File: src/rtl/unidade_controle_multiciclo.sv
// Multicycle control FSM for the RISC-V core: steps the shared datapath through
// fetch/decode/execute/memory/writeback and traps illegal encodings into ERROR.
module unidade_controle_multiciclo (
    input  logic       clk,
    input  logic       reset,
    input  logic [6:0] opcode,
    input  logic [2:0] funct3,
    input  logic [6:0] funct7,
    input  logic       zero,
    input  logic       mem_ready,
    output logic       PCWrite,
    output logic       AdrSrc,
    output logic       MemWrite,
    output logic       IRWrite,
    output logic       RegWrite,
    output logic [1:0] ALUSrcA,
    output logic [1:0] ALUSrcB,
    output logic [1:0] ResultSrc,
    output logic [3:0] ALUControl,
    output logic       instr_done,
    output logic       illegal,
    output logic [3:0] state
);

    typedef enum logic [3:0] {
        FETCH    = 4'd0,
        DECODE   = 4'd1,
        MEMADR   = 4'd2,
        MEMREAD  = 4'd3,
        MEMWB    = 4'd4,
        MEMWRITE = 4'd5,
        EXECUTER = 4'd6,
        ALUWB    = 4'd7,
        EXECUTEI = 4'd8,
        BRANCH   = 4'd9,
        JAL      = 4'd10,
        ERROR    = 4'd15
    } state_t;

    localparam logic [6:0] OP_LOAD   = 7'b0000011;
    localparam logic [6:0] OP_STORE  = 7'b0100011;
    localparam logic [6:0] OP_RTYPE  = 7'b0110011;
    localparam logic [6:0] OP_ITYPE  = 7'b0010011;
    localparam logic [6:0] OP_BRANCH = 7'b1100011;
    localparam logic [6:0] OP_JAL    = 7'b1101111;

    localparam logic [3:0] ALU_ADD = 4'b0000;
    localparam logic [3:0] ALU_SUB = 4'b0001;
    localparam logic [3:0] ALU_AND = 4'b0010;
    localparam logic [3:0] ALU_OR  = 4'b0011;

    state_t r_state;
    state_t w_next;

    always_ff @(posedge clk or posedge reset) begin
        if (reset)
            r_state <= FETCH;
        else
            r_state <= w_next;
    end

    assign state = r_state;

    always_comb begin
        w_next     = r_state;
        PCWrite    = 1'b0;
        AdrSrc     = 1'b0;
        MemWrite   = 1'b0;
        IRWrite    = 1'b0;
        RegWrite   = 1'b0;
        ALUSrcA    = 2'b00;
        ALUSrcB    = 2'b00;
        ResultSrc  = 2'b00;
        ALUControl = ALU_ADD;
        instr_done = 1'b0;
        illegal    = 1'b0;

        case (r_state)
            FETCH: begin
                ALUSrcB   = 2'b10;
                ResultSrc = 2'b10;
                if (mem_ready) begin
                    IRWrite = 1'b1;
                    PCWrite = 1'b1;
                    w_next  = DECODE;
                end
            end
            DECODE: begin
                // OldPC + imm is precomputed into ALUOut for branches and JAL
                ALUSrcA = 2'b01;
                ALUSrcB = 2'b01;
                case (opcode)
                    OP_LOAD, OP_STORE: w_next = MEMADR;
                    OP_RTYPE:          w_next = EXECUTER;
                    OP_ITYPE:          w_next = EXECUTEI;
                    OP_BRANCH:         w_next = BRANCH;
                    OP_JAL:            w_next = JAL;
                    default:           w_next = ERROR;
                endcase
            end
            MEMADR: begin
                ALUSrcA = 2'b10;
                ALUSrcB = 2'b01;
                w_next  = (opcode == OP_LOAD) ? MEMREAD : MEMWRITE;
            end
            MEMREAD: begin
                AdrSrc = 1'b1;
                if (mem_ready)
                    w_next = MEMWB;
            end
            MEMWB: begin
                ResultSrc  = 2'b01;
                RegWrite   = 1'b1;
                instr_done = 1'b1;
                w_next     = FETCH;
            end
            MEMWRITE: begin
                AdrSrc   = 1'b1;
                MemWrite = 1'b1;
                if (mem_ready) begin
                    instr_done = 1'b1;
                    w_next     = FETCH;
                end
            end
            EXECUTER: begin
                ALUSrcA = 2'b10;
                w_next  = ALUWB;
                case ({funct7, funct3})
                    10'b0000000_000: ALUControl = ALU_ADD;
                    10'b0100000_000: ALUControl = ALU_SUB;
                    10'b0000000_111: ALUControl = ALU_AND;
                    10'b0000000_110: ALUControl = ALU_OR;
                    default:         w_next     = ERROR;
                endcase
            end
            EXECUTEI: begin
                ALUSrcA = 2'b10;
                ALUSrcB = 2'b01;
                w_next  = ALUWB;
                case (funct3)
                    3'b000:  ALUControl = ALU_ADD;
                    3'b111:  ALUControl = ALU_AND;
                    3'b110:  ALUControl = ALU_OR;
                    default: w_next     = ERROR;
                endcase
            end
            ALUWB: begin
                RegWrite   = 1'b1;
                instr_done = 1'b1;
                w_next     = FETCH;
            end
            BRANCH: begin
                ALUSrcA    = 2'b10;
                ALUControl = ALU_SUB;
                w_next     = FETCH;
                case (funct3)
                    3'b000: begin
                        PCWrite    = zero;
                        instr_done = 1'b1;
                    end
                    3'b001: begin
                        PCWrite    = ~zero;
                        instr_done = 1'b1;
                    end
                    default: w_next = ERROR;
                endcase
            end
            JAL: begin
                ALUSrcA = 2'b01;
                ALUSrcB = 2'b10;
                PCWrite = 1'b1;
                w_next  = ALUWB;
            end
            ERROR: begin
                illegal = 1'b1;
            end
            default: begin
                w_next = ERROR;
            end
        endcase

        // Mealy terms would otherwise leak enables while reset is held
        if (reset) begin
            PCWrite    = 1'b0;
            AdrSrc     = 1'b0;
            MemWrite   = 1'b0;
            IRWrite    = 1'b0;
            RegWrite   = 1'b0;
            ALUSrcA    = 2'b00;
            ALUSrcB    = 2'b00;
            ResultSrc  = 2'b00;
            ALUControl = ALU_ADD;
            instr_done = 1'b0;
            illegal    = 1'b0;
        end
    end

endmodule

File: config.mk
export PLATFORM = ihp-sg13g2
export DESIGN_NAME = unidade_controle_multiciclo
export DESIGN_NICKNAME = d
export VERILOG_FILES = /design/src/rtl/unidade_controle_multiciclo.sv
export SDC_FILE = /design/constraint.sdc
export NUM_CORES = 1
export LEC_CHECK = 0
export BUFFER_PORTS_ARGS = -buffer_cell sg13g2_buf_2
export CORE_AREA = 18 18 81 84
export DETAILED_ROUTE_END_ITERATION = 8
export DIE_AREA = 0 0 99 102
export PLACE_DENSITY_LB_ADDON = 0.1
export SLEW_MARGIN = 20
export SYNTH_ARGS = -nofsm -noshare
export SYNTH_HDL_FRONTEND = slang
export SYNTH_SLANG_ARGS = --single-unit
File: constraint.sdc
create_clock -name clk -period 1.15 [get_ports clk]
set_input_delay 0.23 -clock clk [delete_from_list [all_inputs] [get_ports clk]]
set_output_delay 0.23 -clock clk [all_outputs]
set_load 0.005 [all_outputs]
==> key figures, run 1 <==
Timing
  – Slew Viols, Final: 0
  – Worst Slack Setup Final: -0.186 ns
  – Setup Viol. Count Final: 2
  – Slew margin rel.: 91.7%
  – Post-layout min period: 1.34 ns
  – Least-Margin Pin Slew: 0.208 ns
  – Fin crit share: 116%
  – Achievable frequency: 748 MHz
  – Max-fanout violation count: 0
  – RSZ-0062 raised after global routing: yes
  – Clock skew: 0.000227 ns
  – Hold Violations, Final: 0

Routing
  – Metal2 WL: 2340 um
  – DR pass1 iterations: 4
  – DR iter-0 viols: 94
  – WL/cell: 21.9 um
  – Metal3 wire length: 1710 um
  – Detailed-route wire length: 4130 um
  – Metal4 wire len: 60 um
  – Detail Route Antenna Nets: 0
  – Vias: 1046
  – DRC: 0
  – Via-to-Cell Ratio: 5.56

Final layout
  – Final design area excluding fillers: 2130 um^2
  – Multi-input combinational cell area: 1070 um^2
  – N_diodes: 0
  – Layout cell share with drive strength beyond 1: 43.1%
  – Filler cell count: 264
  – Largest register FFs: 4
  – Layout area overhead: 59.8%
  – Final nets: 211
  – Register area: 203 um^2
  – Final Non-Filler Cells: 188

Synthesis
  – Top cells by area, synth: dfrbpq_1, o21ai_1, nor2_1, a21oi_1, nand2_1
  – Syn Inst Count: 122
  – Synthesis-stage register bit count: 4
  – Synth Cell Area: 1340 um^2
  – Count leader, synth: nor2_1
  – Register area share after synthesis: 14.7%
  – Top FF cell, synth: dfrbpq_1
  – Top post-synthesis cells by count: nor2_1, nand2_1, o21ai_1
  – Library cells used by synthesis: 31
  – Number of synthesis warnings: 1
  – Post-synth top area share: 14.7%
  – Leading area contributor after synthesis: dfrbpq_1
  – Mapped Avg Cell Area: 10.9 um^2

Outcome
  – Status: complete, but fails checks
  – Violated checks: setup timing

Setup path
  – Worst EP required: 0.92 ns
  – Crit path capture type: primary output
  – CP arrival: 1.11 ns
  – Crit-path max FO: 2
  – Reg-to-reg slack, setup: 0.11 ns
  – Crit Path Category: input pin to primary output
  – Crit path launch type: input pin

GRT
  – Global route total overflow: 0
  – Initial antenna violation count: 0
  – Total GRT Usage: 5.77%
  – Wire length of the first global-routing pass: 6680 um
  – Vias in the first global route: 1123
  – Largest net degree at the start of global routing: 9

Clocking
  – Clock Path Buffers: 2
  – Total CTS buffers: 3
  – Clock transition at the registers of the reported paths: 0.03 ns
  – Clk sinks: 4
  – H-tree depth: 1
  – CTS root buf: buf_2
  – Worst skew pair latency: 0.13 ns
  – Cts hold-fix bufs: 0
  – CTS tree: built

Placement
  – Area post-placement: 1840 um^2
  – Hpwl dp: 3330 um
  – Dpl cells: 178
  – Number of port buffers: 39
  – RePlAce Congestion: 0.474

Floorplan
  – Die width: 99 um
  – Die area: 10100 um^2
  – CORE AREA: 4010 um^2
  – # Taps: 0
  – Num rows: 17
  – Chip Height: 102 um
  – Top-Level Pins: 42
  – Initial Utilization: 33.3%

Power and ir drop
  – Leak: 127 nW
  – PwrDens: 153 nW/um^2
  – Max rail drop VDD: 3.69 mV

Min path
  – Min-delay worst type: input pin to flop

Job
  – # Max-Cap Violations: 0
-- final timing paths --
| path | from | endpoint | depth (start not counted) |
|---|---|---|---|
| setup / recovery | funct7[4] | ALUControl[0] | 8 |
| hold / removal | mem_ready | state[3] | 3 |
| setup reg to reg | state[0] | state[2] | 6 |
| hold reg to reg | state[0] | state[3] | 3 |
| max in group asynchronous | reset | state[3] | 4 |
| min in group asynchronous | reset | state[1] | 4 |
-- cell families after synthesis --
kind of cell              synth area share, %
other                                   0.544
DFF                                      14.7
and+or+nand+nor                          49.7
muxes                                    1.36
buffers and inverters                    9.92
AOI/OAI and AO/OA                        20.5
xor gates and xnor gates                 3.26
-- cell type report --
type                    count  share of cell area [%]
multi-input cells          99                    50.3
flip-flops and latches      4                    9.52
clock buffers               3                    1.28
tie cells                   2                   0.680
inverters                  10                    2.64
repair buffers             70                    35.6
-- stage by stage --
stage	hold slack, ns	TNS, ns	setup WS [ns]	power, W	util (%)
2_1_floorplan	0.357	0	0.0583	0.000190	-
3_3_place_gp	0.514	-0.216	-0.139	0.000227	45.9
3_5_place_dp	0.511	-0.299	-0.179	0.000229	45.9
4_1_cts	0.378	-0.285	-0.134	0.000324	51.0
5_1_grt	0.391	-0.606	-0.287	0.000343	53.2
6_report	0.386	-0.245	-0.186	0.000326	53.2
-- report_power, final --
group,switching (W),total (W),internal [W]
clock,0.0000336,0.0000844,0.0000508
combinational,0.0000340,0.0000721,0.0000381
sequential,0,0.000169,0.000169
-- metal layers --
metal,GRT usage [%],share of wire [%]
Metal5,0,0.17
Metal4,0,1.5
Metal3,8.88,42
Metal2,14.8,57
-- repair_timing --
action / in CTS / in global routing
pin swaps: 9 / 8
setup buffers: 11 / 2
endpoints found under the setup margin: 13 / 15
resized for setup: 15 / 21
hold endpoints to repair: 0 / 0
-- placed cells by master (no fill, tap or decap), types with 5 or more instances in the layout --
cell     instances
inv_1            9
nor2_1           8
nor4_2           5
a21oi_1          9
nand3_1          6
o21ai_1         11
buf_1           17
a22oi_1          6
nor2b_1          5
buf_8            5
nand2_1          8
buf_2           47
-- worst max-delay path: stages --
cell and delay (ns):
buf_8 0.06, nor4_2 0.15, nand4_1 0.18, buf_1 0.12, nor3_2 0.10, a21oi_1 0.06, o21ai_1 0.11, buf_2 0.10
(Power assumes the default switching activity.)
==> inputs of run 2 (changes only) <==
ABC_AREA = 1   (was unset)
==> key figures, run 2 <==
Outcome
  – Status: complete, but fails checks (unchanged)
  – Violated checks: setup timing (unchanged)

Floorplan
  – Die area: 10100 um^2 (unchanged)
  – Num rows: 17 (unchanged)
  – # Taps: 0 (unchanged)
  – Initial Utilization: 31.6% (was 33.3%)
  – Chip Height: 102 um (unchanged)
  – Top-Level Pins: 42 (unchanged)
  – CORE AREA: 4010 um^2 (unchanged)
  – Die width: 99 um (unchanged)

Final layout
  – Layout area overhead: 52.9% (was 59.8%)
  – Largest register FFs: 4 (unchanged)
  – Final Non-Filler Cells: 206 (was 188)
  – Filler cell count: 282 (was 264)
  – Layout cell share with drive strength beyond 1: 38.3% (was 43.1%)
  – Most frequent cells in the layout: buf_2, nor2_1, buf_1 (was buf_2, buf_1, o21ai_1)
  – Commonest non-fill, non-tap cell in the layout: buf_2 (unchanged)
  – Core Util, Final: 48.4% (was 53.2%)
  – N_diodes: 0 (unchanged)
  – Final nets: 229 (was 211)
  – Final design area excluding fillers: 1940 um^2 (was 2130 um^2)

Clocking
  – Clk sinks: 4 (unchanged)
  – Clock Path Buffers: 2 (unchanged)
  – CTS root buf: buf_2 (unchanged)
  – CTS tree: built (unchanged)
  – H-tree depth: 1 (unchanged)
  – Cts hold-fix bufs: 0 (unchanged)
  – Worst skew pair latency: 0.14 ns (was 0.13 ns)
  – Clock transition at the registers of the reported paths: 0.03 ns (about the same)
  – Total CTS buffers: 3 (unchanged)

Placement
  – Number of port buffers: 39 (unchanged)
  – Area post-placement: 1680 um^2 (was 1840 um^2)
  – RePlAce Congestion: 0.474 (about the same)
  – Dpl cells: 185 (was 178)
  – Hpwl dp: 3210 um (was 3330 um)

Timing
  – Post-layout min period: 1.21 ns (was 1.34 ns)
  – RSZ-0062 raised after global routing: yes (unchanged)
  – Slew Viols, Final: 0 (unchanged)
  – Worst Slack Setup Final: -0.0601 ns (was -0.186 ns)
  – Slew margin rel.: 92.8% (was 91.7%)
  – Hold_ws: 0.381 ns (was 0.386 ns)
  – Clock skew: 0.00459 ns (was 0.000227 ns)
  – Achievable frequency: 826 MHz (was 748 MHz)
  – Fin crit share: 105% (was 116%)
  – Least-Margin Pin Slew: 0.182 ns (was 0.208 ns)
  – Max-fanout violation count: 0 (unchanged)
  – Hold Violations, Final: 0 (unchanged)
  – Setup Viol. Count Final: 5 (was 2)

Synthesis
  – Top FF cell, synth: dfrbpq_1 (unchanged)
  – Post-synth top area share: 17.7% (was 14.7%)
  – Top cells by area, synth: nor2_1, nand2_1, dfrbpq_1, a21oi_1, inv_1 (was dfrbpq_1, o21ai_1, nor2_1, a21oi_1, nand2_1)
  – Count leader, synth: nor2_1 (unchanged)
  – Library cells used by synthesis: 21 (was 31)
  – Synth Cell Area: 1270 um^2 (was 1340 um^2)
  – Mapped Avg Cell Area: 9.19 um^2 (was 10.9 um^2)
  – Number of synthesis warnings: 1 (unchanged)
  – Top post-synthesis cells by count: nor2_1, nand2_1, inv_1 (was nor2_1, nand2_1, o21ai_1)
  – Leading area contributor after synthesis: nor2_1 (was dfrbpq_1)
  – Register area share after synthesis: 15.5% (was 14.7%)
  – Synthesis-stage register bit count: 4 (unchanged)
  – Syn Inst Count: 138 (was 122)

Setup path
  – Worst-path cell chain: inv_4 -> nor2_2 -> buf_2 -> nand3_1 -> o21ai_1 -> a21oi_1 -> nor2_1 -> buf_2 (was buf_8 -> nor4_2 -> nand4_1 -> buf_1 -> nor3_2 -> a21oi_1 -> o21ai_1 -> buf_2)
  – Crit-path max FO: 5 (was 2)
  – CP arrival: 0.98 ns (was 1.11 ns)
  – Worst EP required: 0.92 ns (about the same)
  – CP max-delay cell: dfrbpq_2 (was nand4_1)
  – Crit path launch type: flop (was input pin)
  – Max incr delay on CP: 0.22 ns (was 0.18 ns)
  – Most common cell on crit path: buf_2
  – Crit path capture type: primary output (unchanged)
  – Worst path bufs/invs: 3 (unchanged)
  – Crit Path Category: flop to primary output (was input pin to primary output)
  – Crit-path leading delay family: buffers and inverters (was simple AND/OR/NAND/NOR gates)

Routing
  – Vias: 1017 (was 1046)
  – Via-to-Cell Ratio: 4.94 (was 5.56)
  – Metal4 wire len: 86 um (was 60 um)
  – Detail Route Antenna Nets: 0 (unchanged)
  – WL/cell: 18.9 um (was 21.9 um)
  – DRC: 0 (unchanged)
  – Metal3 wire length: 1380 um (was 1710 um)
  – Metal2 WL: 2430 um (was 2340 um)
  – Detailed-route wire length: 3890 um (was 4130 um)
  – DR iter-0 viols: 41 (was 94)
  – DR pass1 iterations: 4 (unchanged)

Power and ir drop
  – Clock share of power: 27.4% (was 25.9%)
  – Net switching power: 0.0000640 W (was 0.0000675 W)
  – Combinational fraction of design power: 18.2% (was 22.1%)
  – PwrDens: 160 nW/um^2 (was 153 nW/um^2)
  – Power, Total: 0.000311 W (was 0.000326 W)
  – Int Pwr: 0.000247 W (was 0.000258 W)
  – Register share of total power: 54.3% (was 51.9%)
  – Max rail drop VDD: 2.01 mV (was 3.69 mV)
  – Leak: 134 nW (was 127 nW)
  – Switching share of power: 20.6% (was 20.7%)

GRT
  – Initial antenna violation count: 0 (unchanged)
  – Total GRT Usage: 5.28% (was 5.77%)
  – Vias in the first global route: 1001 (was 1123)
  – Global route total overflow: 0 (unchanged)
  – Largest net degree at the start of global routing: 8 (was 9)
  – Wire length of the first global-routing pass: 6030 um (was 6680 um)

Min path
  – Min-delay worst type: flop to flop (was input pin to flop)

Job
  – # Max-Cap Violations: 0 (unchanged)
[run 2: worst reg2reg max path: stages, from the launching register on]
cell and delay [ns]:
dfrbpq_2 0.20, buf_8 0.08, nor2_2 0.08, nand3_1 0.16
buf_2 0.12, buf_1 0.06, nand3_1 0.05, nand2_2 0.07
buf_2 0.09, nor2_2 0.05, a21oi_2 0.03
[run 2: cell families after synthesis]
logic type,after synthesis,synth area share [%]
other,1,0.572
XOR/XNOR,1,1.14
AND/OR/NAND/NOR,89,57.2
AO/OA/AOI/OAI,20,14.4
buffers and inverters,23,11.2
flip-flops,4,15.5
[run 2: power by group through the flow]
stage / clock [W] / sequential [W] / combinational, W
CTS: 0.0000864 / 0.000169 / 0.0000558
detailed placement: 0 / 0.000169 / 0.0000556
finish: 0.0000854 / 0.000169 / 0.0000568
global route: 0.0000966 / 0.000169 / 0.0000632
global placement: 0 / 0.000169 / 0.0000538
floorplan: 0 / 0.000169 / 0.0000234
[run 2: path summary, 6_finish.rpt]
kind	startpoint	to	slack (ns)	depth (start not counted)
min in group asynchronous	reset	state[3]	0.49	2
hold reg to reg	state[0]	state[0]	0.38	4
setup reg to reg	state[1]	state[2]	0.04	10
setup / recovery	state[3]	ALUControl[0]	-0.06	8
hold / removal	state[0]	state[0]	0.38	4
max in group asynchronous	reset	state[0]	0.63	2
[run 2: timing repair]
action | 4_1_cts | 5_1_grt
setup buffers | 8 | 10
setup endpoints to repair | 9 | 14
gates cloned | 0 | 0
gates resized for setup | 14 | 13
pin swaps | 8 | 10
[run 2: area by class of cell]
type | count | area [um^2] | area share, %
clock buffers | 3 | 27.2 | 1.40
inverters | 20 | 123 | 6.36
multi-input cells | 110 | 992 | 51.2
flip-flops and latches | 4 | 203 | 10.5
tie cells | 2 | 14.5 | 0.748
repair buffers | 67 | 579 | 29.8
[run 2: metrics by stage]
stage | worst slack, ns | TNS (ns)
2_1_floorplan | 0.156 | 0
3_3_place_gp | -0.00155 | -0.00155
3_5_place_dp | -0.00566 | -0.00566
4_1_cts | -0.0604 | -0.175
5_1_grt | -0.127 | -0.778
6_report | -0.0601 | -0.160
[run 2: routing by layer]
metal	global-route usage, %	up-vias	part of all wire [%]
Metal2	15.0	427	62
Metal3	6.91	19	35
Metal1	-	571	-
Metal4	0	0	2.2
Metal5	0	-	0
==> inputs of run 3 (changes only) <==
clock period = 1.2 ns   (was 1.15 ns; I/O delays follow)
==> key figures, run 3 (synthesized netlist as in run 2, its figures left out) <==
Outcome
  – Status: complete, but fails checks (unchanged)
  – Violated checks: setup timing (unchanged)

GRT
  – Initial antenna violation count: 0 (unchanged)
  – Vias in the first global route: 1004 (was 1001)
  – Largest net degree at the start of global routing: 8 (unchanged)
  – Wire length of the first global-routing pass: 6000 um (was 6030 um)
  – Global route total overflow: 0 (unchanged)
  – Total GRT Usage: 5.21% (was 5.28%)

Floorplan
  – Die area: 10100 um^2 (unchanged)
  – Initial Utilization: 31.6% (unchanged)
  – Top-Level Pins: 42 (unchanged)
  – Num rows: 17 (unchanged)
  – Die width: 99 um (unchanged)
  – Chip Height: 102 um (unchanged)
  – CORE AREA: 4010 um^2 (unchanged)
  – # Taps: 0 (unchanged)

Setup path
  – Crit path capture type: primary output (unchanged)
  – FF-to-FF Start: state[1] (unchanged)
  – Crit Path Category: flop to primary output (unchanged)
  – Crit-path max FO: 4 (was 5)
  – Worst-path cell chain: inv_2 -> nor2_2 -> nand3_1 -> o21ai_1 -> a21oi_1 -> nor2_1 -> buf_2 (was inv_4 -> nor2_2 -> buf_2 -> nand3_1 -> o21ai_1 -> a21oi_1 -> nor2_1 -> buf_2)
  – CP max-delay cell: dfrbpq_2 (unchanged)
  – R2R Path End: state[0] (was state[2])
  – Worst EP required: 0.96 ns (was 0.92 ns)
  – CP arrival: 1.00 ns (was 0.98 ns)
  – Reg-to-reg slack, setup: 0.07 ns (was 0.04 ns)
  – Max incr delay on CP: 0.19 ns (was 0.22 ns)
  – Worst R2R Path Depth: 10 (unchanged)
  – Crit path launch type: flop (unchanged)
  – Worst path bufs/invs: 2 (was 3)
  – Crit-path leading delay family: simple AND/OR/NAND/NOR gates (was buffers and inverters)

Power and ir drop
  – Register share of total power: 53.1% (was 54.3%)
  – Clock share of power: 26.4% (was 27.4%)
  – Net switching power: 0.0000604 W (was 0.0000640 W)
  – Max rail drop VDD: 0.849 mV (was 2.01 mV)
  – Switching share of power: 19.8% (was 20.6%)
  – Leak: 136 nW (was 134 nW)
  – Combinational fraction of design power: 20.5% (was 18.2%)
  – Int Pwr: 0.000245 W (was 0.000247 W)
  – PwrDens: 162 nW/um^2 (was 160 nW/um^2)

Routing
  – WL/cell: 19.3 um (was 18.9 um)
  – Detail Route Antenna Nets: 0 (unchanged)
  – DR pass1 iterations: 4 (unchanged)
  – Vias: 1005 (was 1017)
  – Detailed-route wire length: 3800 um (was 3890 um)
  – DRC: 0 (unchanged)
  – Via-to-Cell Ratio: 5.10 (was 4.94)
  – DR iter-0 viols: 46 (was 41)

Clocking
  – Clk sinks: 4 (unchanged)
  – Clock transition at the registers of the reported paths: 0.03 ns (about the same)
  – Total CTS buffers: 3 (unchanged)
  – CTS root buf: buf_2 (unchanged)
  – Cts hold-fix bufs: 0 (unchanged)
  – Clock Path Buffers: 2 (unchanged)
  – H-tree depth: 1 (unchanged)
  – Worst skew pair latency: 0.13 ns (was 0.14 ns)
  – CTS tree: built (unchanged)

Timing
  – Clock skew: 0.00341 ns (was 0.00459 ns)
  – Least-Margin Pin Slew: 0.179 ns (was 0.182 ns)
  – RSZ-0062 raised after global routing: yes (unchanged)
  – Slew margin rel.: 92.9% (was 92.8%)
  – Post-layout min period: 1.24 ns
  – Fin crit share: 104%
  – Setup Viol. Count Final: 4 (was 5)
  – Hold_ws: 0.368 ns (was 0.381 ns)
  – Post-Route Setup TNS: -0.0814 ns (was -0.160 ns)
  – Slew Viols, Final: 0 (unchanged)
  – Worst Slack Setup Final: -0.0426 ns (was -0.0601 ns)
  – Achievable frequency: 805 MHz
  – Max-fanout violation count: 0 (unchanged)
  – Hold Violations, Final: 0 (unchanged)

Min path
  – Hold endpoint: state[2] (was state[0])
  – Min-delay worst type: flop to flop (unchanged)
  – Hold Path Depth: 2 (was 4)
  – Origin of the worst min-delay path: state[2] (was state[0])

Placement
  – Hpwl dp: 3180 um (was 3210 um)
  – Number of port buffers: 39 (unchanged)
  – RePlAce Congestion: 0.474 (unchanged)
  – Post-place setup slack: -0.0233 ns (was -0.00566 ns)
  – Dpl cells: 180 (was 185)

Job
  – # Max-Cap Violations: 0 (unchanged)

Final layout
  – Final nets: 220 (was 229)
  – N_diodes: 0 (unchanged)
  – Layout area overhead: 48.6% (was 52.9%)
  – Commonest non-fill, non-tap cell in the layout: buf_2 (unchanged)
  – Final Non-Filler Cells: 197 (was 206)
  – Core Util, Final: 47.0% (was 48.4%)
  – Layout cell share with drive strength beyond 1: 36.5% (was 38.3%)
  – Most frequent cells in the layout: buf_2, nor2_1, nand2_1 (was buf_2, nor2_1, buf_1)
  – Largest register FFs: 4 (unchanged)
[run 3: worst max-delay path by stage]
stage | from | depth (start not counted) | to | slack [ns]
finish | state[1] | 7 | ALUControl[0] | -0.04
global route | funct3[2] | 8 | ALUControl[0] | -0.11
CTS | state[1] | 7 | ALUControl[0] | -0.04
detailed placement | funct3[1] | 8 | ALUControl[0] | -0.02
global placement | funct3[1] | 8 | ALUControl[0] | 0.02
floorplan | state[1] | 6 | ALUControl[0] | 0.20
[run 3: tightest hold or removal path, cell delays in order (launching register included)]
cell and delay, ns:
dfrbpq_2 0.22, nor2_1 0.07, a21oi_1 0.04
[run 3: timing repair]
action / CTS / global route
resized for setup: 7 / 14
endpoints found under the setup margin: 7 / 13
pin swaps: 8 / 15
setup buffers: 8 / 6
[run 3: cell type report]
class | instances | area (um^2)
clock buffer | 3 | 27.2
inverter | 20 | 122
fill | 286 | 2120
timing repair buffer | 58 | 550
sequential | 4 | 203
multi-input combinational | 110 | 969
tie | 2 | 14.5
[run 3: power by group through the flow]
stage | Sequential [W] | Combinational (W) | Clock (W)
after floorplan | 0.000162 | 0.0000225 | 0
after detailed placement | 0.000162 | 0.0000534 | 0
final | 0.000162 | 0.0000626 | 0.0000805
after CTS | 0.000161 | 0.0000542 | 0.0000808
after global placement | 0.000162 | 0.0000514 | 0
after global routing | 0.000162 | 0.0000693 | 0.0000934
[run 3: stage by stage]
stage,instance area [um^2],total power [W]
5_1_grt,1890,0.000324
3_3_place_gp,1650,0.000214
3_5_place_dp,1650,0.000216
6_report,1890,0.000305
4_1_cts,1760,0.000296
2_1_floorplan,1280,0.000185
[run 3: per-layer routing]
layer | share of wire [%] | track usage, % | wire length [um] | vias to the layer above
Metal2 | 61 | 14.9 | 2300 | 428
Metal3 | 35 | 6.80 | 1350 | 24
Metal4 | 3.8 | 0 | 146 | 0
Metal5 | 0 | 0 | 0 | -
Metal1 | - | - | - | 553
